Note: the PDK is modified. The flow below ran on ASAP7 with modified .lib files, in which the cells' delays, pin capacitances and power were randomly rescaled. The results are therefore not those of the original ASAP7. The other PDK files (.lef, .gds, wire RC) are unchanged.

File: src/rtl/game_countdown_timer.sv
// Game countdown timer: counts the time limit down in 0.1 s steps as BCD SS.t
// digits, with load/start/pause/bonus controls and warning/timeout flags.
module game_countdown_timer #(
    parameter int MAX_SEC   = 99,
    parameter int BONUS_SEC = 5,
    parameter int WARN_SEC  = 10
) (
    input  logic       clk,
    input  logic       resetN,
    input  logic       tick,
    input  logic       load,
    input  logic [6:0] load_sec,
    input  logic       start,
    input  logic       pause,
    input  logic       add_bonus,
    output logic [3:0] sec_tens,
    output logic [3:0] sec_ones,
    output logic [3:0] tenths,
    output logic       running,
    output logic       warning,
    output logic       expired,
    output logic       timeout_pulse
);

    typedef enum logic [1:0] {IDLE, RUNNING, PAUSED, EXPIRED} state_t;

    localparam logic [7:0] MAX_SEC_B   = 8'(MAX_SEC);
    localparam logic [7:0] BONUS_SEC_B = 8'(BONUS_SEC);
    localparam logic [7:0] WARN_SEC_B  = 8'(WARN_SEC);

    state_t     state_q, state_d;
    logic [3:0] tens_q, tens_d;
    logic [3:0] ones_q, ones_d;
    logic [3:0] tenths_q, tenths_d;
    logic       warning_q, warning_d;
    logic       timeout_q, timeout_d;

    logic [7:0] sec_cur;
    logic [7:0] sec_nxt;
    logic [7:0] sec_bonus;
    logic [7:0] load_clamped;
    logic [3:0] tenths_nxt;
    logic       time_zero;
    logic       do_tick;

    // Whole seconds are handled in binary and re-split into BCD digits on the way out.
    always_comb begin
        // NOTE: every variable gets a default before any branch so no latch is inferred.
        state_d      = state_q;
        timeout_d    = 1'b0;
        do_tick      = 1'b0;
        sec_cur      = 8'(tens_q) * 8'd10 + 8'(ones_q);
        sec_nxt      = sec_cur;
        sec_bonus    = 8'd0;
        tenths_nxt   = tenths_q;
        time_zero    = (sec_cur == 8'd0) && (tenths_q == 4'd0);
        load_clamped = ({1'b0, load_sec} > MAX_SEC_B) ? MAX_SEC_B : {1'b0, load_sec};

        if (load) begin
            sec_nxt    = load_clamped;
            tenths_nxt = 4'd0;
            state_d    = IDLE;
        end else begin
            if (start) begin
                if ((state_q == IDLE || state_q == PAUSED) && !time_zero)
                    state_d = RUNNING;
            end else if (pause && state_q == RUNNING) begin
                state_d = PAUSED;
            end

            // A tick counts only when the timer is running and stays running this cycle.
            do_tick = tick && (state_q == RUNNING) && (state_d == RUNNING);
            if (do_tick) begin
                if (tenths_q != 4'd0) begin
                    tenths_nxt = tenths_q - 4'd1;
                end else if (sec_cur != 8'd0) begin
                    tenths_nxt = 4'd9;
                    sec_nxt    = sec_cur - 8'd1;
                end
            end

            if (add_bonus && state_q != EXPIRED) begin
                sec_bonus = sec_nxt + BONUS_SEC_B;
                sec_nxt   = (sec_bonus > MAX_SEC_B) ? MAX_SEC_B : sec_bonus;
            end

            if (do_tick && sec_nxt == 8'd0 && tenths_nxt == 4'd0) begin
                state_d   = EXPIRED;
                timeout_d = 1'b1;
            end
        end

        tens_d    = 4'(sec_nxt / 8'd10);
        ones_d    = 4'(sec_nxt % 8'd10);
        tenths_d  = tenths_nxt;
        warning_d = (state_d != EXPIRED) && (sec_nxt < WARN_SEC_B) &&
                    ((sec_nxt != 8'd0) || (tenths_nxt != 4'd0));
    end

    // NOTE: sequential state uses non-blocking assignments so all flops update together.
    always_ff @(posedge clk or negedge resetN) begin
        if (!resetN) begin
            state_q   <= IDLE;
            tens_q    <= 4'd0;
            ones_q    <= 4'd0;
            tenths_q  <= 4'd0;
            warning_q <= 1'b0;
            timeout_q <= 1'b0;
        end else begin
            state_q   <= state_d;
            tens_q    <= tens_d;
            ones_q    <= ones_d;
            tenths_q  <= tenths_d;
            warning_q <= warning_d;
            timeout_q <= timeout_d;
        end
    end

    assign sec_tens      = tens_q;
    assign sec_ones      = ones_q;
    assign tenths        = tenths_q;
    assign running       = (state_q == RUNNING);
    assign expired       = (state_q == EXPIRED);
    assign warning       = warning_q;
    assign timeout_pulse = timeout_q;

endmodule

File: config.mk
export PLATFORM = asap7
export DESIGN_NAME = game_countdown_timer
export DESIGN_NICKNAME = d
export VERILOG_FILES = /design/src/rtl/game_countdown_timer.sv
export SDC_FILE = /design/constraint.sdc
export NUM_CORES = 1
export LEC_CHECK = 0
export ABC_CLOCK_PERIOD_IN_PS = 1585
export BC_NLDM_LIB_FILES = /design/modified/asap7sc7p5t_AO_RVT_FF_nldm_211120.lib /design/modified/asap7sc7p5t_INVBUF_RVT_FF_nldm_220122.lib /design/modified/asap7sc7p5t_OA_RVT_FF_nldm_211120.lib /design/modified/asap7sc7p5t_SIMPLE_RVT_FF_nldm_211120.lib /design/modified/asap7sc7p5t_SEQ_RVT_FF_nldm_220123.lib
export BUFFER_PORTS_ARGS = -buffer_cell BUFx2_ASAP7_75t_R
export CAP_MARGIN = 40
export CELL_PAD_IN_SITES_DETAIL_PLACEMENT = 0
export CELL_PAD_IN_SITES_GLOBAL_PLACEMENT = 1
export CORE_ASPECT_RATIO = 1.1
export CORE_MARGIN = 1
export CORE_UTILIZATION = 51
export CORNER = BC
export CTS_CLUSTER_DIAMETER = 8
export DETAILED_ROUTE_END_ITERATION = 12
export GPL_TIMING_DRIVEN = 1
export PLACE_DENSITY_LB_ADDON = 0.1
export SYNTH_ARGS = -nofsm -noshare
export SYNTH_HDL_FRONTEND = slang
export SYNTH_SLANG_ARGS = --single-unit
File: constraint.sdc
# times in ps, capacitances in fF
create_clock -name clk -period 1585 [get_ports clk]
set_clock_uncertainty 5 [all_clocks]
set_input_delay 396.25 -clock clk [delete_from_list [all_inputs] [get_ports clk]]
set_output_delay 396.25 -clock clk [all_outputs]
set_load 10 [all_outputs]
File: asap7_excerpts/config.mk
# From asap7/config.mk (excerpt)
# A value set with ?= is a default, which the design's own settings replace.
export DONT_USE_CELLS          = *x1p*_ASAP7* *xp*_ASAP7*
export DONT_USE_CELLS          += SDF* ICG*
export PLACE_DENSITY ?= 0.60
export MIN_ROUTING_LAYER       ?= M2
export MIN_CLK_ROUTING_LAYER   ?= M4
export MAX_ROUTING_LAYER       ?= M7
File: asap7_excerpts/tech.lef
# From asap7/lef/asap7_tech_1x_201209.lef (excerpt)
LAYER M2
  TYPE ROUTING ;
  DIRECTION HORIZONTAL ;
  WIDTH 0.018 ;
  PITCH 0.045 0.036 ;
END M2
LAYER M3
  TYPE ROUTING ;
  DIRECTION VERTICAL ;
  PITCH 0.036 ;
  WIDTH 0.018 ;
END M3
LAYER M4
  TYPE ROUTING ;
  DIRECTION HORIZONTAL ;
  PITCH 0.048 ;
  WIDTH 0.024 ;
END M4
LAYER M5
  TYPE ROUTING ;
  DIRECTION VERTICAL ;
  PITCH 0.048 ;
  WIDTH 0.024 ;
END M5
LAYER M6
  TYPE ROUTING ;
  DIRECTION HORIZONTAL ;
  PITCH 0.064 ;
  WIDTH 0.032 ;
END M6
LAYER M7
  TYPE ROUTING ;
  DIRECTION VERTICAL ;
  PITCH 0.064 ;
  WIDTH 0.032 ;
  TYPE ROUTING ;
  DIRECTION VERTICAL ;
END M7
# From asap7/lef/asap7sc7p5t_28_R_1x_220121a.lef (excerpt)
SITE asap7sc7p5t
  CLASS CORE ;
  SIZE 0.054 BY 0.270 ;
END asap7sc7p5t
File: asap7_excerpts/setRC.tcl
# From asap7/setRC.tcl (excerpt)
# Resistance in kohm and capacitance in fF, per um of wire. Final timing uses extracted values instead.
set_layer_rc -layer M2 -resistance 4.62311E-02 -capacitance 1.84542E-01
set_layer_rc -layer M3 -resistance 3.63251E-02 -capacitance 1.53955E-01
set_layer_rc -layer M4 -resistance 2.03083E-02 -capacitance 1.89434E-01
set_layer_rc -layer M5 -resistance 1.93005E-02 -capacitance 1.71593E-01
set_layer_rc -layer M6 -resistance 1.18619E-02 -capacitance 1.76146E-01
set_layer_rc -layer M7 -resistance 1.25311E-02 -capacitance 1.47030E-01
set_wire_rc -signal -resistance 3.23151E-02 -capacitance 1.73323E-01
set_wire_rc -clock -resistance 5.13971E-02 -capacitance 1.44549E-01
File: asap7_excerpts/modified/cells.lib
/* modified .lib (not the original values) */
/* An excerpt, not the whole library; the values are the modified ones that the flow read. It holds,
   for a selection of cell families, the type with the most instances after synthesis of run 1. It
   also covers part of the worst setup path after synthesis of run 1. Some of that path's arcs have
   their delay table, with only the index points near the path's slews and loads. Where several
   tables fit an arc's edges, the slowest sets its delay; tables that set no delay on this path are
   left out. The other tables are samples, cut to their first index points. Units and nominal
   conditions, the same in each file, are given once. Other cells, attributes and tables are
   omitted. */
/* /design/modified/asap7sc7p5t_AO_RVT_FF_nldm_211120.lib (modified) */
library (asap7sc7p5t_AO_RVT_FF_nldm_211120) {
  delay_model : table_lookup;
  capacitive_load_unit (1,ff);
  leakage_power_unit : "1pW";
  time_unit : "1ps";
  voltage_unit : "1V";
  input_threshold_pct_fall : 50;
  input_threshold_pct_rise : 50;
  nom_voltage : 0.77;
  output_threshold_pct_fall : 50;
  output_threshold_pct_rise : 50;
  slew_lower_threshold_pct_fall : 10;
  slew_lower_threshold_pct_rise : 10;
  slew_upper_threshold_pct_fall : 90;
  slew_upper_threshold_pct_rise : 90;
  lu_table_template (delay_template_7x7_x1) {
    variable_1 : input_net_transition;
    variable_2 : total_output_net_capacitance;
  }
  power_lut_template (power_template_7x7_x1) {
    variable_1 : input_transition_time;
    variable_2 : total_output_net_capacitance;
  }
  cell (AO21x1_ASAP7_75t_R) {
    area : 0.08748;
    leakage_power () {
      value : 77.0942;
    }
    pin (Y) {
      direction : output;
      function : "(A1 * A2) + (B)";
      max_capacitance : 46.08;
      timing () {
        related_pin : "A1";
        timing_sense : positive_unate;
        timing_type : combinational;
        cell_fall (delay_template_7x7_x1) {
          index_1 ("10, 20");
          index_2 ("0.72, 1.44, 2.88, 5.76");
          values ( \
            "20.7895, 23.6706, 28.6707, 37.8167", \
            "24.5862, 27.491, 32.5004, 41.6537" \
          );
        }
      }
      internal_power () {
        related_pin : "B";
        when : "(!A1 * !A2)";
        rise_power (power_template_7x7_x1) {
          index_1 ("5, 10");
          index_2 ("0.72, 1.44, 2.88");
          values ( \
            "0.190581, 0.199547, 0.207323", \
            "0.18143, 0.188808, 0.196856" \
          );
        }
      }
    }
    pin (A1) {
      direction : input;
      capacitance : 0.576607;
    }
    pin (A2) {
      direction : input;
      capacitance : 0.589781;
    }
    pin (B) {
      direction : input;
      capacitance : 0.590051;
    }
  }
}
/* /design/modified/asap7sc7p5t_INVBUF_RVT_FF_nldm_220122.lib (modified) */
library (asap7sc7p5t_INVBUF_RVT_FF_nldm_211120) {
  lu_table_template (delay_template_7x7_x1) {
    variable_1 : input_net_transition;
    variable_2 : total_output_net_capacitance;
  }
  cell (BUFx2_ASAP7_75t_R) {
    area : 0.0729;
    leakage_power () {
      value : 106.984;
    }
    pin (Y) {
      direction : output;
      function : "A";
      max_capacitance : 92.16;
    }
    pin (A) {
      direction : input;
      capacitance : 0.565501;
    }
  }
  cell (BUFx3_ASAP7_75t_R) {
    area : 0.08748;
    pin (Y) {
      direction : output;
      function : "A";
      max_capacitance : 92.16;
      timing () {
        related_pin : "A";
        timing_sense : positive_unate;
        timing_type : combinational;
        cell_fall (delay_template_7x7_x1) {
          index_1 ("5, 10, 20, 40");
          index_2 ("5.76, 11.52, 23.04");
          values ( \
            "24.4231, 31.5237, 44.9565", \
            "26.8034, 33.9068, 47.3599", \
            "31.3701, 38.4924, 51.9347", \
            "38.5223, 45.7848, 59.2909" \
          );
        }
      }
    }
    pin (A) {
      direction : input;
      capacitance : 0.679643;
    }
  }
  cell (INVx1_ASAP7_75t_R) {
    area : 0.04374;
    leakage_power () {
      value : 44.6842;
    }
    pin (Y) {
      direction : output;
      function : "!A";
      max_capacitance : 46.08;
      timing () {
        related_pin : "A";
        timing_sense : negative_unate;
        timing_type : combinational;
        cell_fall (delay_template_7x7_x1) {
          index_1 ("5, 10");
          index_2 ("0.72, 1.44");
          values ( \
            "5.06904, 6.88909", \
            "6.38326, 8.57165" \
          );
        }
      }
    }
    pin (A) {
      direction : input;
      capacitance : 0.512787;
    }
  }
}
/* /design/modified/asap7sc7p5t_OA_RVT_FF_nldm_211120.lib (modified) */
library (asap7sc7p5t_OA_RVT_FF_nldm_211120) {
  lu_table_template (delay_template_7x7_x1) {
    variable_1 : input_net_transition;
    variable_2 : total_output_net_capacitance;
  }
  power_lut_template (power_template_7x7_x1) {
    variable_1 : input_transition_time;
    variable_2 : total_output_net_capacitance;
  }
  cell (OA21x2_ASAP7_75t_R) {
    area : 0.10206;
    leakage_power () {
      value : 147.991;
    }
    pin (Y) {
      direction : output;
      function : "(A1 * B) + (A2 * B)";
      max_capacitance : 92.16;
      internal_power () {
        related_pin : "B";
        when : "(!A1 * A2)";
        rise_power (power_template_7x7_x1) {
          index_1 ("5, 10");
          index_2 ("1.44, 2.88, 5.76");
          values ( \
            "0.26532, 0.277598, 0.291281", \
            "0.25811, 0.269574, 0.283984" \
          );
        }
      }
    }
    pin (A1) {
      direction : input;
      capacitance : 0.451401;
    }
    pin (A2) {
      direction : input;
      capacitance : 0.473398;
    }
    pin (B) {
      direction : input;
      capacitance : 0.464514;
    }
  }
  cell (OA221x2_ASAP7_75t_R) {
    area : 0.23328;
    pin (Y) {
      direction : output;
      function : "(A1 * B1 * C) + (A1 * B2 * C) + (A2 * B1 * C) + (A2 * B2 * C)";
      max_capacitance : 92.16;
      timing () {
        related_pin : "B2";
        timing_sense : positive_unate;
        timing_type : combinational;
        when : "(A1 * !A2 * !B1 * C)";
        cell_fall (delay_template_7x7_x1) {
          index_1 ("5, 10");
          index_2 ("1.44, 2.88");
          values ( \
            "23.8078, 26.7295", \
            "25.1019, 28.0198" \
          );
        }
      }
    }
    pin (A1) {
      direction : input;
      capacitance : 0.70211;
    }
    pin (A2) {
      direction : input;
      capacitance : 0.748257;
    }
    pin (B1) {
      direction : input;
      capacitance : 0.688189;
    }
    pin (B2) {
      direction : input;
      capacitance : 0.736555;
    }
    pin (C) {
      direction : input;
      capacitance : 0.719487;
    }
  }
}
/* /design/modified/asap7sc7p5t_SIMPLE_RVT_FF_nldm_211120.lib (modified) */
library (asap7sc7p5t_SIMPLE_RVT_FF_nldm_250407) {
  lu_table_template (delay_template_7x7) {
    variable_1 : input_net_transition;
    variable_2 : total_output_net_capacitance;
  }
  cell (AND2x2_ASAP7_75t_R) {
    area : 0.08748;
    pin (Y) {
      direction : output;
      function : "(A * B)";
      max_capacitance : 92.16;
      timing () {
        related_pin : "B";
        timing_sense : positive_unate;
        timing_type : combinational;
        cell_fall (delay_template_7x7) {
          index_1 ("10, 20");
          index_2 ("2.88, 5.76");
          values ( \
            "16.9242, 20.5569", \
            "19.9478, 23.5965" \
          );
        }
      }
    }
    pin (A) {
      direction : input;
      capacitance : 0.390214;
    }
    pin (B) {
      direction : input;
      capacitance : 0.398138;
    }
  }
  cell (AND3x1_ASAP7_75t_R) {
    area : 0.08748;
    cell_leakage_power : 44.4928;
    leakage_power () {
      value : 44.4928;
    }
    pin (Y) {
      direction : output;
      function : "(A * B * C)";
      max_capacitance : 46.08;
    }
    pin (A) {
      direction : input;
      capacitance : 0.450792;
    }
    pin (B) {
      direction : input;
      capacitance : 0.422588;
    }
    pin (C) {
      direction : input;
      capacitance : 0.445338;
    }
  }
  cell (MAJx2_ASAP7_75t_R) {
    area : 0.13122;
    cell_leakage_power : 103.259;
    leakage_power () {
      value : 103.259;
    }
    pin (Y) {
      direction : output;
      function : "(A * B) + (A * C) + (B * C)";
      max_capacitance : 92.16;
      timing () {
        related_pin : "A";
        timing_sense : positive_unate;
        timing_type : combinational;
        cell_rise (delay_template_7x7) {
          index_1 ("5, 10, 20");
          index_2 ("1.44, 2.88");
          values ( \
            "17.918, 20.6902", \
            "19.4753, 22.2432", \
            "22.5558, 25.3155" \
          );
        }
      }
    }
    pin (A) {
      direction : input;
      capacitance : 0.561076;
    }
    pin (B) {
      direction : input;
      capacitance : 1.06309;
    }
    pin (C) {
      direction : input;
      capacitance : 0.915501;
    }
  }
  cell (NAND2x1_ASAP7_75t_R) {
    area : 0.08748;
    cell_leakage_power : 94.1994;
    leakage_power () {
      value : 94.1994;
    }
    pin (Y) {
      direction : output;
      function : "(!A) + (!B)";
      max_capacitance : 46.08;
      timing () {
        related_pin : "A";
        timing_sense : negative_unate;
        timing_type : combinational;
        cell_rise (delay_template_7x7) {
          index_1 ("5, 10");
          index_2 ("0.72, 1.44");
          values ( \
            "8.68553, 10.9281", \
            "10.5213, 12.7772" \
          );
        }
      }
    }
    pin (A) {
      direction : input;
      capacitance : 0.938713;
    }
    pin (B) {
      direction : input;
      capacitance : 0.940078;
    }
  }
  cell (NOR2x1_ASAP7_75t_R) {
    area : 0.08748;
    cell_leakage_power : 40.8269;
    leakage_power () {
      value : 40.8269;
    }
    pin (Y) {
      direction : output;
      function : "(!A * !B)";
      max_capacitance : 46.08;
      timing () {
        related_pin : "A";
        timing_sense : negative_unate;
        timing_type : combinational;
        cell_rise (delay_template_7x7) {
          index_1 ("5, 10, 20");
          index_2 ("0.72, 1.44");
          values ( \
            "10.1594, 12.9879", \
            "11.9842, 14.903", \
            "14.3352, 17.8152" \
          );
        }
      }
    }
    pin (A) {
      direction : input;
      capacitance : 0.729925;
    }
    pin (B) {
      direction : input;
      capacitance : 0.739807;
    }
  }
  cell (OR4x1_ASAP7_75t_R) {
    area : 0.10206;
    cell_leakage_power : 81.2652;
    leakage_power () {
      value : 81.2652;
    }
    pin (Y) {
      direction : output;
      function : "(A) + (B) + (C) + (D)";
      max_capacitance : 46.08;
      timing () {
        related_pin : "D";
        timing_sense : positive_unate;
        timing_type : combinational;
        cell_fall (delay_template_7x7) {
          index_1 ("5, 10");
          index_2 ("0.72, 1.44");
          values ( \
            "34.1397, 37.9958", \
            "35.205, 39.0583" \
          );
        }
      }
    }
    pin (A) {
      direction : input;
      capacitance : 0.604376;
    }
    pin (B) {
      direction : input;
      capacitance : 0.564553;
    }
    pin (C) {
      direction : input;
      capacitance : 0.563347;
    }
    pin (D) {
      direction : input;
      capacitance : 0.580008;
    }
  }
  cell (TIEHIx1_ASAP7_75t_R) {
    area : 0.04374;
    cell_leakage_power : 0.570798;
    leakage_power () {
      value : 0.570798;
    }
    pin (H) {
      direction : output;
      function : "1";
    }
  }
  cell (XNOR2x1_ASAP7_75t_R) {
    area : 0.17496;
    pin (Y) {
      direction : output;
      function : "(A * B) + (!A * !B)";
      max_capacitance : 46.08;
      timing () {
        related_pin : "B";
        timing_sense : positive_unate;
        timing_type : combinational;
        when : "A";
        cell_fall (delay_template_7x7) {
          index_1 ("10, 20, 40");
          index_2 ("0.72, 1.44, 2.88");
          values ( \
            "17.2275, 19.2906, 23.0551", \
            "20.7582, 22.8209, 26.5871", \
            "25.8211, 27.9475, 31.7543" \
          );
        }
      }
    }
    pin (A) {
      direction : input;
      capacitance : 1.22729;
    }
    pin (B) {
      direction : input;
      capacitance : 1.24045;
    }
  }
  cell (XNOR2x2_ASAP7_75t_R) {
    area : 0.16038;
    cell_leakage_power : 163.627;
    leakage_power () {
      value : 163.627;
    }
    pin (Y) {
      direction : output;
      function : "(A * B) + (!A * !B)";
      max_capacitance : 92.16;
    }
    pin (A) {
      direction : input;
      capacitance : 0.790035;
    }
    pin (B) {
      direction : input;
      capacitance : 0.740468;
    }
  }
}
/* /design/modified/asap7sc7p5t_SEQ_RVT_FF_nldm_220123.lib (modified) */
library (asap7sc7p5t_SEQ_RVT_FF_nldm_220123) {
  lu_table_template (delay_template_7x7) {
    variable_1 : input_net_transition;
    variable_2 : total_output_net_capacitance;
  }
  power_lut_template (passive_power_template_7x1) {
    variable_1 : input_transition_time;
  }
  cell (DFFASRHQNx1_ASAP7_75t_R) {
    area : 0.37908;
    leakage_power () {
      value : 240.245;
    }
    pin (QN) {
      direction : output;
      function : "IQN";
      max_capacitance : 46.08;
      timing () {
        related_pin : "CLK";
        timing_sense : non_unate;
        timing_type : rising_edge;
        cell_rise (delay_template_7x7) {
          index_1 ("5, 10, 20");
          index_2 ("0.72, 1.44");
          values ( \
            "47.2882, 51.809", \
            "49.2275, 53.7613", \
            "52.6935, 57.2278" \
          );
        }
      }
    }
    pin (CLK) {
      direction : input;
      capacitance : 0.417616;
      internal_power () {
        when : "(!D * !RESETN * !SETN * !QN)";
        rise_power (passive_power_template_7x1) {
          index_1 ("5, 10");
          values ( \
            "0.36126, 0.356033" \
          );
        }
      }
    }
    pin (D) {
      direction : input;
      capacitance : 0.517446;
    }
    pin (RESETN) {
      direction : input;
      capacitance : 0.666414;
    }
    pin (SETN) {
      direction : input;
      capacitance : 0.966502;
    }
    ff (IQN,IQNN) {
      clear : "!SETN";
      clocked_on : "CLK";
      next_state : "!D";
      preset : "!RESETN";
    }
  }
}
Results with the modified .lib:
**Yosys cells after proc, flatten, opt, wreduce, memory -nomap -nowiden**

Cells that the tools add are included.

- Register bits after elaboration: 16
- Input port bits: 14
- Output and inout bits: 16
- Word-level logic and storage cells: 66

- $add $sub $neg: 4
- Multiply operators: 1
- Div/mod/pow operators: 2
- $lt $le $gt $ge: 3
- Eq/ne operators: 6
- Multiplexer cells: 22
- Reductions and logical operators: 22

Operators by type and width:

| operator | count |
|---|---|
| $mux W8 | 8 |
| $mux W4 | 5 |
| $logic_not A8 Y1 | 2 |
| $reduce_bool A8 Y1 | 2 |
| $mux W2 | 6 |
| $logic_and A1 B1 Y1 | 10 |
| $add A8 B3 Y8 const B | 1 |
| $add A8 B4 Y8 | 1 |
| $div A8 B4 Y8 const B | 1 |
| $gt A8 B7 Y1 const B | 1 |
| $logic_not A4 Y1 | 2 |
| $lt A8 B4 Y1 const B | 1 |
| $mod A8 B4 Y8 const B | 1 |
| $reduce_bool A4 Y1 | 2 |
| $sub A8 B1 Y8 const B | 1 |
| $gt A7 B7 Y1 const B | 1 |
| $mul A4 B3 Y7 const B | 1 |
| $mux W7 | 1 |
| $eq A2 B1 Y1 const B | 2 |
| $eq A2 B2 Y1 const B | 2 |
| $ne A2 B2 Y1 const B | 2 |
| $sub A4 B1 Y4 const B | 1 |
| $logic_not A2 Y1 | 1 |
| $logic_or A1 B1 Y1 | 2 |
| 2 further kinds | 3 |

**Depth between registers and ports, before layout**

Gate-level depths: netlist of run 1.

- Depth in word-level cells: 26
- Gate-level depth with buffers: 20
- Mapped depth without buffers: 18

**Least setup slack after synthesis of run 1**

No wires, ideal clock.

- Path kind: input-to-reg
- Start: input pause
- End: register ones_q[1], in the netlist sec_ones[1]
- Library setup time: 8.4 ps
- Arrival: 757.8 ps
- Required time: 1571.6 ps
- Setup slack: 813.7 ps
- Stages: 14
- Buffers on the path: 1
- Cell sequence: INVx1 > OR2x2 > AND2x2 > AO21x1 > AO21x1 > AO32x1 > XNOR2x1 > AO211x2 > AO22x2 > AO21x1 > BUFx3 > AO21x1 > OA221x2 > OR4x1

- Cells in the longest elaborated chain, start to end: 15

Ends and longest elaborated chain:

| element | line | text |
|---|---|---|
| from (decl) | 14 | `input logic pause,` |
| $logic_and A1 B1 Y1 * | 67 | `end else if (pause && state_q == RUNNING) begin` |
| $mux W2 * | 67 |  |
| $mux W2 * | 64 | `if (start) begin` |
| $mux W2 * | 59 | `if (load) begin` |
| $eq A2 B1 Y1 * | 72 | `do_tick = tick && (state_q == RUNNING) && (state_d == RUNNING);` |
| $logic_and A1 B1 Y1 * | 72 |  |
| $mux W8 * | 73 | `if (do_tick) begin` |
| $mux W8 * | 59 |  |
| $add A8 B3 Y8 | 83 | `sec_bonus = sec_nxt + BONUS_SEC_B;` |
| $gt A8 B7 Y1 | 84 | `sec_nxt = (sec_bonus > MAX_SEC_B) ? MAX_SEC_B : sec_bonus;` |
| $mux W8 | 84 |  |
| $mux W8 * | 82 | `if (add_bonus && state_q != EXPIRED) begin` |
| $mux W8 * (2 in a row) | 59 |  |
| $mod A8 B4 Y8 * | 94 | `ones_d = 4'(sec_nxt % 8'd10);` |
| via ones_d[1] | 33 | `logic [3:0] ones_q, ones_d;` |
| to (signal assigned) | 112 | `ones_q <= ones_d;` |
| to (decl) | 33 |  |

The timed path passes the listed nets; every way through them passes the cells marked *. The select of a mux whose other input is x is not followed.

**Final worst setup path of run 1**

Ends and elaborated chain as after synthesis.

**Use of the excerpt's cells after synthesis of run 1**

Instances and area:

| cell | count | area (um^2) |
|---|---|---|
| INVx1 | 29 | 1.268 |
| AO21x1 | 27 | 2.362 |
| OA21x2 | 25 | 2.552 |
| AND3x1 | 21 | 1.837 |
| AND2x2 | 20 | 1.750 |
| DFFASRHQNx1 | 16 | 6.065 |
| NAND2x1 | 16 | 1.400 |
| OR4x1 | 11 | 1.123 |
| BUFx2 | 10 | 0.729 |
| NOR2x1 | 7 | 0.612 |
| XNOR2x2 | 6 | 0.962 |
| MAJx2 | 3 | 0.394 |
| BUFx3 | 3 | 0.262 |
| OA221x2 | 1 | 0.233 |
| XNOR2x1 | 1 | 0.175 |
| TIEHIx1 | 1 | 0.044 |
| types not in the excerpt (28) | 116 | 15.426 |
| all cells | 313 | 37.194 |

**Worst setup path after synthesis of run 1, arc by arc**

No wires, ideal clock.

- Path kind: input-to-reg
- Input arrival: 396.2 ps

Arc by arc:

| cell | timing arc | edges | input transition (ps) | fanout | output load (fF) | arc delay (ps) |
|---|---|---|---|---|---|---|
| INVx1 | A to Y | rise to fall | 0.0 | 2 | 0.98 | 4.3 |
| OR2x2 | B to Y | fall to fall | 5.8 | 4 | 2.17 | 23.7 |
| AND2x2 | B to Y | fall to fall | 13.1 | 8 | 4.26 | 19.6 |
| AO21x1 | A1 to Y | fall to fall | 13.3 | 5 | 3.46 | 31.8 |
| AO21x1 | A2 to Y | fall to fall | 27.2 | 5 | 2.55 | 31.6 |
| AO32x1 | A3 to Y | fall to fall | 21.2 | 2 | 2.03 | 39.3 |
| XNOR2x1 | B to Y | fall to fall | 19.6 | 1 | 0.84 | 21.0 |
| AO211x2 | B to Y | fall to fall | 13.1 | 6 | 3.16 | 28.6 |
| AO22x2 | A2 to Y | fall to fall | 16.6 | 2 | 1.72 | 28.7 |
| AO21x1 | A1 to Y | fall to fall | 12.1 | 3 | 1.43 | 24.4 |
| BUFx3 | A to Y | fall to fall | 14.0 | 10 | 5.80 | 28.7 |
| AO21x1 | A2 to Y | fall to fall | 19.1 | 1 | 0.73 | 22.8 |
| OA221x2 | B2 to Y | fall to fall | 9.8 | 1 | 0.58 | 23.3 |
| OR4x1 | D to Y | fall to fall | 8.2 | 1 | 0.52 | 33.7 |

- Arrival: 757.8 ps
- Required time: 1571.6 ps
- Setup slack: 813.7 ps

Results with the modified .lib:
==> impl_metrics.csv, run 1 <==
group,metric,value,unit
worst_setup_path,cpLargestDelayFamily,"simple AND/OR/NAND/NOR gates",
synthesis,syn_area_per_cell,0.1188,um2
clock_tree,clk_pin_slew,30,ps
flow_run,max_cap_viol_count,0,
clock_tree,cts_resized,0,
cells_and_area,nNetsFinal,361,
synthesis,yosys_warnings,1,
worst_hold_path,hold_path_class,"reg2reg",
placement,numPortBuffers,29,
die,die_h,10.96,um
sta,grt_setup_unrepaired,"no",
worst_setup_path,crit_path_max_incr_delay,50,ps
sta,fmaxAchievable,1276,MHz
run_status,status,"complete, no violations",
global_route,grt.overflow.total,0,
sta,drv_slew,0,
global_route,grt_max_degree,18,
synthesis,ys_seq_elements,16,
power_and_ir_drop,p_leak,24.61,nW
drt,viasPerCell,7.826,
drt,wl,819,um
worst_setup_path,cp.required,1621,ps
cells_and_area,layout_common_cells,"32 x BUFx2, 29 x INVx1, 27 x AO21x1",
global_route,grt_pass1_wl,1327,um
drt,drt_iter0_markers,136,
worst_setup_path,arrival,820,ps
clock_tree,cts.sinks,16,
synthesis,ys_seq_area_share,16.31,%
worst_setup_path,cp_slowest_cell,"OR4x1",
synthesis,synth_cell_type_count,44,
cells_and_area,areaGrowthSynthToFinish,9.368,%
synthesis,synth_compound_area_share,39.47,%
sta,relSlewSlack,64.50,%
cells_and_area,drive_above_1_share,37.21,%
synthesis,synth-simple-area-share,29.01,%
die,rows,32,
cells_and_area,final_common_cell,"BUFx2",
drt,drtAntennaViolNets,0,
global_route,first_global_vias,2808,
synthesis,synth_fa_ha_area_share,2.156,%
synthesis,ys_dominant_reg_cell,"DFFASRHQNx1",
synthesis,synth-xor-area-share,5.214,%
synthesis,synth_comb_area_leader,"compound AO/OA/AOI/OAI gates",
power_and_ir_drop,vdd_drop_max,1.758,mV
die,design.core.area,69.98,um2
clock_tree,cts_tree,"done",
drt,num_vias,3193,
sta,tightest_slew,113.6,ps
cells_and_area,final_util,58.13,%
synthesis,synth_top_area_cell,"DFFASRHQNx1",
synthesis,async_flop_share,100.0,%
die,io_pins,30,
sta,finalCritPeriodShare,49.46,%
worst_setup_path,worstPathMaxFanout,17,
global_route,gr-usage-all-layers,9.170,%
synthesis,synthesis.area,37.19,um2
die,die_w,10.14,um
clock_tree,clk_latency,49,ps
drt,drcViolationCount,0,
power_and_ir_drop,power-per-cell-area,8922,mW/mm2
sta,period_needed,784.0,ps
power_and_ir_drop,totalPowerFinal,0.0003629,W
sta,layout_setup_ws,801.0,ps
synthesis,syn_inst,313,
worst_setup_path,end_kind,"register",
cells_and_area,diodes,0,
clock_tree,postCtsHoldBufs,0,
placement,place.gp.congestion,0.5520,
placement,dp_hpwl,642.9,um
placement,dpl_worst_slack,757.3,ps
clock_tree,cts_buffers,3,
die,dieArea,111.1,um2
synthesis,yosys-top-cells-area,"DFFASRHQNx1 16%, OA21x2 6.9%, AO21x1 6.4%",
sta,hold_viol_final,0,
clock_tree,clk_path_buf_depth,2,
drt,wire_per_inst,2.007,um
clock_tree,cts-root-buf,"BUFx2",
die,initial_core_util,53.15,%
worst_setup_path,path_cells,"BUFx2 -> INVx1 -> OR2x2 -> NAND2x1 -> OR4x1 -> AOI221x1 -> AND4x1 -> AO211x2 -> OA31x2 -> OR3x1 -> AO21x1 -> AND2x2 -> INVx2 -> OA221x2 -> OR4x1",
clock_tree,post-cts-setup-buffers,0,
worst_setup_path,cp_num_buf_inv,3,
clock_tree,cts-htree-levels,1,
worst_setup_path,cpMostUsedCell,"OR4x1",
worst_setup_path,start_kind,"input port",
synthesis,synth_top_area_share,16.31,%
sta,setup_tns,0,ps
worst_setup_path,worst-setup-path-type,"in2reg",
sta,setup_viol,0,
drt,drtPass1Iterations,2,
[state kept, by name (all words and copies together) (netlist names)]
signal and cells:
warning 1, sec_tens 4, tenths 4, sec_ones 4, state_q 2, timeout_pulse 1
[cells by family after synthesis]
family                     after synthesis
buffers and inverters                   47
and+or+nand+nor                        113
adders and majority gates                5
DFF                                     16
AOI/OAI and AO/OA                      119
other                                    1
xor gates and xnor gates                12
[Yosys cell counts (all sizes together), types with 8 or more instances]
cell type and instances:
BUF 17, AND3 21, AND2 21, OA21 25
AO21 27, OR4 11, DFFASRHQN 16, OA211 16
AND4 15, AOI21 12, NAND2 16, OR3 9
OAI21 8, INV 30
[worst register-to-register path, stage by stage (launching register included)]
cell and delay [ps]:
DFFASRHQNx1 86, NOR2x1 28, FAx1 22, INVx1 13, FAx1 88, OA211x2 64
OR4x1 52, AOI221x1 23, AND4x1 27, AO211x2 33, OA31x2 42, OR3x1 30
AO21x1 46, AND2x2 29, INVx2 11, OA221x2 28, OR4x1 36
[power breakdown]
group | internal [W] | switching [W] | total, W
registers | 0.0000214 | 0.00000649 | 0.0000278
logic | 0.000175 | 0.000150 | 0.000324
clock network | 0.00000649 | 0.00000433 | 0.0000108
total | 0.000202 | 0.000161 | 0.000363
[per-stage QoR]
step	std cells	instance area, um2	hold WS [ps]
2_1_floorplan	328	37.85	58.18
3_3_place_gp	404	40.28	61.45
3_5_place_dp	404	40.28	61.54
4_1_cts	408	40.68	62.69
5_1_grt	408	40.68	64.09
6_report	408	40.68	62.13
[path summary, 6_finish.rpt]
| path | from | to | slack, ps | depth (start not counted) |
|---|---|---|---|---|
| setup reg to reg | sec_tens[0]$_DFF_PN0_ | sec_ones[1]$_DFF_PN0_ | 921 | 16 |
| hold / removal | tenths[3]$_DFF_PN0_ | tenths[3]$_DFF_PN0_ | 62 | 2 |
| setup / recovery | pause | sec_ones[1]$_DFF_PN0_ | 801 | 15 |
| min in group asynchronous | resetN | timeout_pulse$_DFF_PN0_ | 342 | 1 |
| hold reg to reg | tenths[3]$_DFF_PN0_ | tenths[3]$_DFF_PN0_ | 62 | 2 |
| max in group asynchronous | resetN | sec_ones[2]$_DFF_PN0_ | 1209 | 1 |
[per-layer routing]
metal / wire, um / track usage, % / vias up / part of all wire (%)
M4: 82 / 1.649 / 22 / 10
M2: 322 / 23.38 / 1739 / 39
M1: - / - / 1216 / -
M7: 0 / 0 / - / 0
M6: 0 / 0 / 0 / 0
M5: 17 / 2.102 / 0 / 2.1
M3: 396 / 17.46 / 216 / 48
[final cells by class]
class                           count  area (um2)
Sequential cell                    16       6.065
Tie cell                           16      0.6998
Multi-Input combinational cell    249       28.21
Tap cell                           64       1.866
Clock buffer                        4      0.3937
Fill cell                         417       29.31
Inverter                           30       1.327
Timing Repair Buffer               29       2.114
No activity file was read; power rests on OpenSTA's default activity.
==> run 2, diff against run 1 <==
--- a/config.mk
+++ b/config.mk
@@ -5,7 +5,7 @@
 export SDC_FILE = /design/constraint.sdc
 export NUM_CORES = 1
 export LEC_CHECK = 0
-export ABC_CLOCK_PERIOD_IN_PS = 1585
+export ABC_CLOCK_PERIOD_IN_PS = 630
 export BC_NLDM_LIB_FILES = /design/modified/asap7sc7p5t_AO_RVT_FF_nldm_211120.lib /design/modified/asap7sc7p5t_INVBUF_RVT_FF_nldm_220122.lib /design/modified/asap7sc7p5t_OA_RVT_FF_nldm_211120.lib /design/modified/asap7sc7p5t_SIMPLE_RVT_FF_nldm_211120.lib /design/modified/asap7sc7p5t_SEQ_RVT_FF_nldm_220123.lib
 export BUFFER_PORTS_ARGS = -buffer_cell BUFx2_ASAP7_75t_R
 export CAP_MARGIN = 40
@@ -13,7 +13,7 @@
 export CELL_PAD_IN_SITES_GLOBAL_PLACEMENT = 1
 export CORE_ASPECT_RATIO = 1.1
 export CORE_MARGIN = 1
-export CORE_UTILIZATION = 51
+export CORE_UTILIZATION = 43
 export CORNER = BC
 export CTS_CLUSTER_DIAMETER = 8
 export DETAILED_ROUTE_END_ITERATION = 12
==> constraint.sdc (replaced) <==
# times in ps, capacitances in fF
create_clock -name clk -period 630 [get_ports clk]
set_clock_uncertainty 5 [all_clocks]
set_input_delay 157.5 -clock clk [delete_from_list [all_inputs] [get_ports clk]]
set_output_delay 157.5 -clock clk [all_outputs]
set_load 10 [all_outputs]
Results with the modified .lib:
==> impl_metrics.csv, run 2 (synthesis results as in run 1) <==
group,metric,value,unit
cells_and_area,final_util,50.08,%
clock_tree,cts-root-buf,"BUFx2",
global_route,grt_max_degree,17,
worst_hold_path,min_from,"tenths[3]$_DFF_PN0_",
sta,period_needed,607.3,ps
cells_and_area,layout_common_cells,"32 x BUFx2, 29 x INVx1, 26 x AO21x1",
worst_hold_path,hold_path_class,"reg2reg",
drt,wl,864,um
clock_tree,clk_latency,51,ps
die,die_h,11.75,um
die,initial_core_util,44.72,%
sta,tightest_slew,76.12,ps
worst_setup_path,reg2regPathDepth,17,
global_route,grt_pass1_wl,1381,um
worst_setup_path,reg2reg_from,"sec_tens[0]$_DFF_PN0_",
run_status,status,"complete, no violations",
sta,layout_setup_ws,22.66,ps
placement,dp_hpwl,681.2,um
clock_tree,cts-htree-levels,1,
die,die_w,10.87,um
global_route,grt.overflow.total,0,
drt,drcViolationCount,0,
worst_hold_path,min_path_cells,2,
drt,wire_per_inst,2.043,um
cells_and_area,diodes,0,
cells_and_area,nNetsFinal,370,
clock_tree,cts_buffers,3,
sta,fmaxAchievable,1647,MHz
worst_setup_path,arrival,636,ps
clock_tree,cts_tree,"done",
placement,dpl_worst_slack,4.730,ps
worst_setup_path,end_kind,"register",
cells_and_area,final_common_cell,"BUFx2",
drt,viasPerCell,7.508,
drt,drtPass1Iterations,4,
placement,numPortBuffers,29,
worst_hold_path,worstHoldEndpoint,"tenths[3]$_DFF_PN0_",
worst_setup_path,r2r_setup_slack,23,ps
sta,finalCritPeriodShare,96.40,%
cells_and_area,drive_above_1_share,39.09,%
drt,drtAntennaViolNets,0,
flow_run,max_cap_viol_count,0,
clock_tree,cts.sinks,16,
global_route,gr-usage-all-layers,8.190,%
worst_setup_path,worstPathMaxFanout,8,
sta,relSlewSlack,76.21,%
global_route,first_global_vias,2767,
cells_and_area,fin_cells,423,
drt,drt_iter0_markers,187,
cells_and_area,areaGrowthSynthToFinish,11.99,%
clock_tree,clk_pin_slew,35,ps
sta,setup_tns,0,ps
die,dieArea,127.7,um2
drt,num_vias,3176,
die,rows,35,
placement,place.gp.congestion,0.5678,
worst_setup_path,worst-setup-path-type,"reg2reg",
clock_tree,postCtsHoldBufs,0,
sta,setup_viol,0,
worst_setup_path,start_kind,"register",
die,design.core.area,83.18,um2
clock_tree,clk_path_buf_depth,2,
sta,grt_setup_unrepaired,"no",
sta,drv_slew,0,
worst_setup_path,cp.required,659,ps
placement,dp.cells,417,
sta,hold_viol_final,0,
worst_setup_path,worst_r2r_endpoint,"sec_ones[3]$_DFF_PN0_",
die,io_pins,30,
## run 2: how the worst max path moves through the flow
stage,to,slack (ps),startpoint,cells past startpoint
finish,sec_ones[3]$_DFF_PN0_,23,sec_tens[0]$_DFF_PN0_,17
global route,sec_tens[0]$_DFF_PN0_,3,sec_tens[0]$_DFF_PN0_,18
CTS,sec_ones[1]$_DFF_PN0_,16,sec_tens[0]$_DFF_PN0_,18
detailed placement,sec_ones[1]$_DFF_PN0_,5,sec_tens[0]$_DFF_PN0_,16
global placement,sec_ones[1]$_DFF_PN0_,15,sec_tens[0]$_DFF_PN0_,16
floorplan,sec_ones[3]$_DFF_PN0_,3,sec_tens[1]$_DFF_PN0_,18
## run 2: metrics by stage
step	instance area (um2)	hold slack [ps]
floorplan	37.85	58.18
global placement	41.07	62.54
detailed placement	41.07	61.34
CTS	41.55	62.25
global route	41.66	64.38
finish	41.66	62.13
## run 2: cell type report
class                   instances  area (um2)
clock buffers                   4      0.3937
flip-flops and latches         16       6.065
multi-input cells             249       28.23
fillers                       488       41.52
well taps                      70       2.041
inverters                      30       1.327
tie cells                      16      0.6998
repair buffers                 38       2.901
## run 2: what timing repair did
item,in CTS,in global routing
setup buffers,1,1
resized for setup,0,1
endpoints found under the hold margin,0,0
endpoints found under the setup margin,1,3
pin swaps,1,0
## run 2: worst max-delay path, cell delays in order, from the launching register on
cell and delay [ps]:
DFFASRHQNx1 69, NOR2x1 22, FAx1 20, INVx1 13, FAx1 38, XOR2x2 45, AOI21x1 16, OA211x2 36
OR4x1 51, AND2x2 24, AO221x1 28, AO221x2 42, AO221x1 36, AO221x2 44, NAND2x1 29, AND5x1 32
OR4x1 18, AO31x2 24
## run 2: layer usage
layer  track usage (%)  wire, um
M2               20.32       355
M3               16.06       418
M4               1.544        70
M5               1.711        20
M6                   0         0
M7                   0         0
Power of run 2 is not shown: default switching activity piles up to over one toggle a cycle in this logic, so the estimate is an artifact.
==> run 3, diff against run 2 <==
--- a/config.mk
+++ b/config.mk
@@ -5,15 +5,15 @@
 export SDC_FILE = /design/constraint.sdc
 export NUM_CORES = 1
 export LEC_CHECK = 0
-export ABC_CLOCK_PERIOD_IN_PS = 630
+export ABC_CLOCK_PERIOD_IN_PS = 760
 export BC_NLDM_LIB_FILES = /design/modified/asap7sc7p5t_AO_RVT_FF_nldm_211120.lib /design/modified/asap7sc7p5t_INVBUF_RVT_FF_nldm_220122.lib /design/modified/asap7sc7p5t_OA_RVT_FF_nldm_211120.lib /design/modified/asap7sc7p5t_SIMPLE_RVT_FF_nldm_211120.lib /design/modified/asap7sc7p5t_SEQ_RVT_FF_nldm_220123.lib
 export BUFFER_PORTS_ARGS = -buffer_cell BUFx2_ASAP7_75t_R
 export CAP_MARGIN = 40
 export CELL_PAD_IN_SITES_DETAIL_PLACEMENT = 0
 export CELL_PAD_IN_SITES_GLOBAL_PLACEMENT = 1
-export CORE_ASPECT_RATIO = 1.1
+export CORE_ASPECT_RATIO = 0.8
 export CORE_MARGIN = 1
-export CORE_UTILIZATION = 43
+export CORE_UTILIZATION = 51
 export CORNER = BC
 export CTS_CLUSTER_DIAMETER = 8
 export DETAILED_ROUTE_END_ITERATION = 12
==> constraint.sdc (replaced) <==
# times in ps, capacitances in fF
create_clock -name clk -period 760 [get_ports clk]
set_clock_uncertainty 5 [all_clocks]
set_input_delay 190 -clock clk [delete_from_list [all_inputs] [get_ports clk]]
set_output_delay 190 -clock clk [all_outputs]
set_load 10 [all_outputs]
Results with the modified .lib:
==> impl_metrics.csv, run 3 (synthesis results as in run 1) <==
group,metric,value,unit
power_and_ir_drop,sw_frac_of_total,44.56,%
worst_setup_path,end_kind,"register",
power_and_ir_drop,p_leak,24.61,nW
cells_and_area,nNetsFinal,361,
placement,place.gp.congestion,0.6039,
worst_setup_path,worst-setup-path-type,"reg2reg",
sta,finalCritPeriodShare,86.87,%
placement,place_area,39.99,um2
worst_setup_path,arrival,692,ps
power_and_ir_drop,p_clk_share,3.1,%
sta,tightest_slew,110.1,ps
clock_tree,clk_path_buf_depth,2,
die,initial_core_util,53.68,%
clock_tree,cts_buffers,3,
clock_tree,cts_resized,0,
cells_and_area,final_common_cell,"BUFx2",
sta,drv_slew,0,
power_and_ir_drop,seqPwrFrac,7.6,%
die,design.core.area,69.28,um2
clock_tree,cts-root-buf,"BUFx2",
sta,layout_setup_ws,99.78,ps
worst_hold_path,hold_path_class,"reg2reg",
drt,drtPass1Iterations,4,
clock_tree,clk_latency,50,ps
drt,num_vias,3241,
global_route,grt_max_degree,18,
cells_and_area,areaGrowthSynthToFinish,8.584,%
cells_and_area,layout_common_cells,"32 x BUFx2, 29 x INVx1, 27 x AO21x1",
die,io_pins,30,
power_and_ir_drop,power-per-cell-area,18850,mW/mm2
drt,wire_per_inst,2.161,um
cells_and_area,drive_above_1_share,37.21,%
global_route,first_global_vias,2748,
die,rows,27,
power_and_ir_drop,power.switching,0.0003394,W
die,dieArea,111.3,um2
run_status,status,"complete, no violations",
drt,drt_iter0_markers,98,
drt,wl,860,um
power_and_ir_drop,totalPowerFinal,0.0007615,W
worst_setup_path,worstPathMaxFanout,12,
global_route,gr-usage-all-layers,9.462,%
drt,drtAntennaViolNets,0,
flow_run,max_cap_viol_count,0,
sta,fmaxAchievable,1515,MHz
sta,setup_tns,0,ps
sta,hold_viol_final,0,
sta,period_needed,660.2,ps
clock_tree,post-cts-setup-buffers,0,
cells_and_area,diodes,0,
cells_and_area,fin_area,40.39,um2
sta,relSlewSlack,65.59,%
global_route,grt.overflow.total,0,
placement,dpl_worst_slack,113.2,ps
die,die_w,11.55,um
sta,grt_setup_unrepaired,"no",
clock_tree,postCtsHoldBufs,0,
sta,setup_viol,0,
clock_tree,cts_tree,"done",
placement,numPortBuffers,29,
power_and_ir_drop,p_comb_share,89.2,%
clock_tree,cts-htree-levels,1,
drt,viasPerCell,8.143,
global_route,grt_pass1_wl,1364,um
die,die_h,9.638,um
drt,drcViolationCount,0,
worst_setup_path,cp.required,792,ps
power_and_ir_drop,vdd_drop_max,4.731,mV
power_and_ir_drop,intPower,0.0004221,W
clock_tree,cts.sinks,16,
clock_tree,clk_pin_slew,30,ps
placement,dp_hpwl,677.1,um
worst_setup_path,start_kind,"register",
[run 3: worst paths after layout]
| check | startpoint | endpoint | slack, ps | cells past startpoint |
|---|---|---|---|---|
| max | sec_tens[0]$_DFF_PN0_ | sec_ones[2]$_DFF_PN0_ | 100 | 16 |
| min | tenths[3]$_DFF_PN0_ | tenths[3]$_DFF_PN0_ | 63 | 2 |
| max reg2reg | sec_tens[0]$_DFF_PN0_ | sec_ones[2]$_DFF_PN0_ | 100 | 16 |
| min reg2reg | tenths[3]$_DFF_PN0_ | tenths[3]$_DFF_PN0_ | 63 | 2 |
| max in group asynchronous | resetN | tenths[1]$_DFF_PN0_ | 594 | 1 |
| min in group asynchronous | resetN | timeout_pulse$_DFF_PN0_ | 133 | 1 |
[run 3: critical path: stages, from the launching register on]
cell and delay [ps]:
DFFASRHQNx1 86, NOR2x1 26, FAx1 21, INVx1 13
FAx1 86, OA211x2 62, OR4x1 52, AOI221x1 23
AND4x1 27, AO211x2 33, AO211x2 36, AND2x4 16
AOI211x1 54, AND2x2 39, INVx2 12, AO211x2 31
OA31x2 19
[run 3: per-stage QoR]
step	std cells	hold slack, ps	util [%]
floorplan	328	58.18	-
global placement	394	61.54	57.72
CTS	398	63.53	58.29
global route	398	65.18	58.29
finish	398	62.68	58.29
detailed placement	394	62.90	57.72
[run 3: routing by layer]
layer | share of wire, % | vias to the layer above | wire [um] | global-route usage, %
M1 | - | 1215 | - | -
M7 | 0 | - | 0 | 0
M4 | 13 | 14 | 109 | 1.995
M6 | 0 | 0 | 0 | 0
M2 | 42 | 1775 | 363 | 25.37
M5 | 1.5 | 0 | 13 | 1.404
M3 | 43 | 237 | 374 | 17.00
[run 3: area by class of cell]
cell class,instances,area (um2)
inverter,30,1.327
sequential,16,6.065
fill,406,28.90
tap,54,1.575
multi-input combinational,249,28.21
timing repair buffer,29,2.114
tie,16,0.6998
clock buffer,4,0.3937
[run 3: power by group through the flow]
stage | Clock (W) | Sequential (W) | Combinational, W
2_1_floorplan | 0 | 0.0000499 | 0.000639
3_3_place_gp | 0 | 0.0000587 | 0.000672
3_5_place_dp | 0 | 0.0000588 | 0.000670
4_1_cts | 0.0000241 | 0.0000579 | 0.000673
5_1_grt | 0.0000252 | 0.0000590 | 0.000700
6_report | 0.0000239 | 0.0000580 | 0.000680
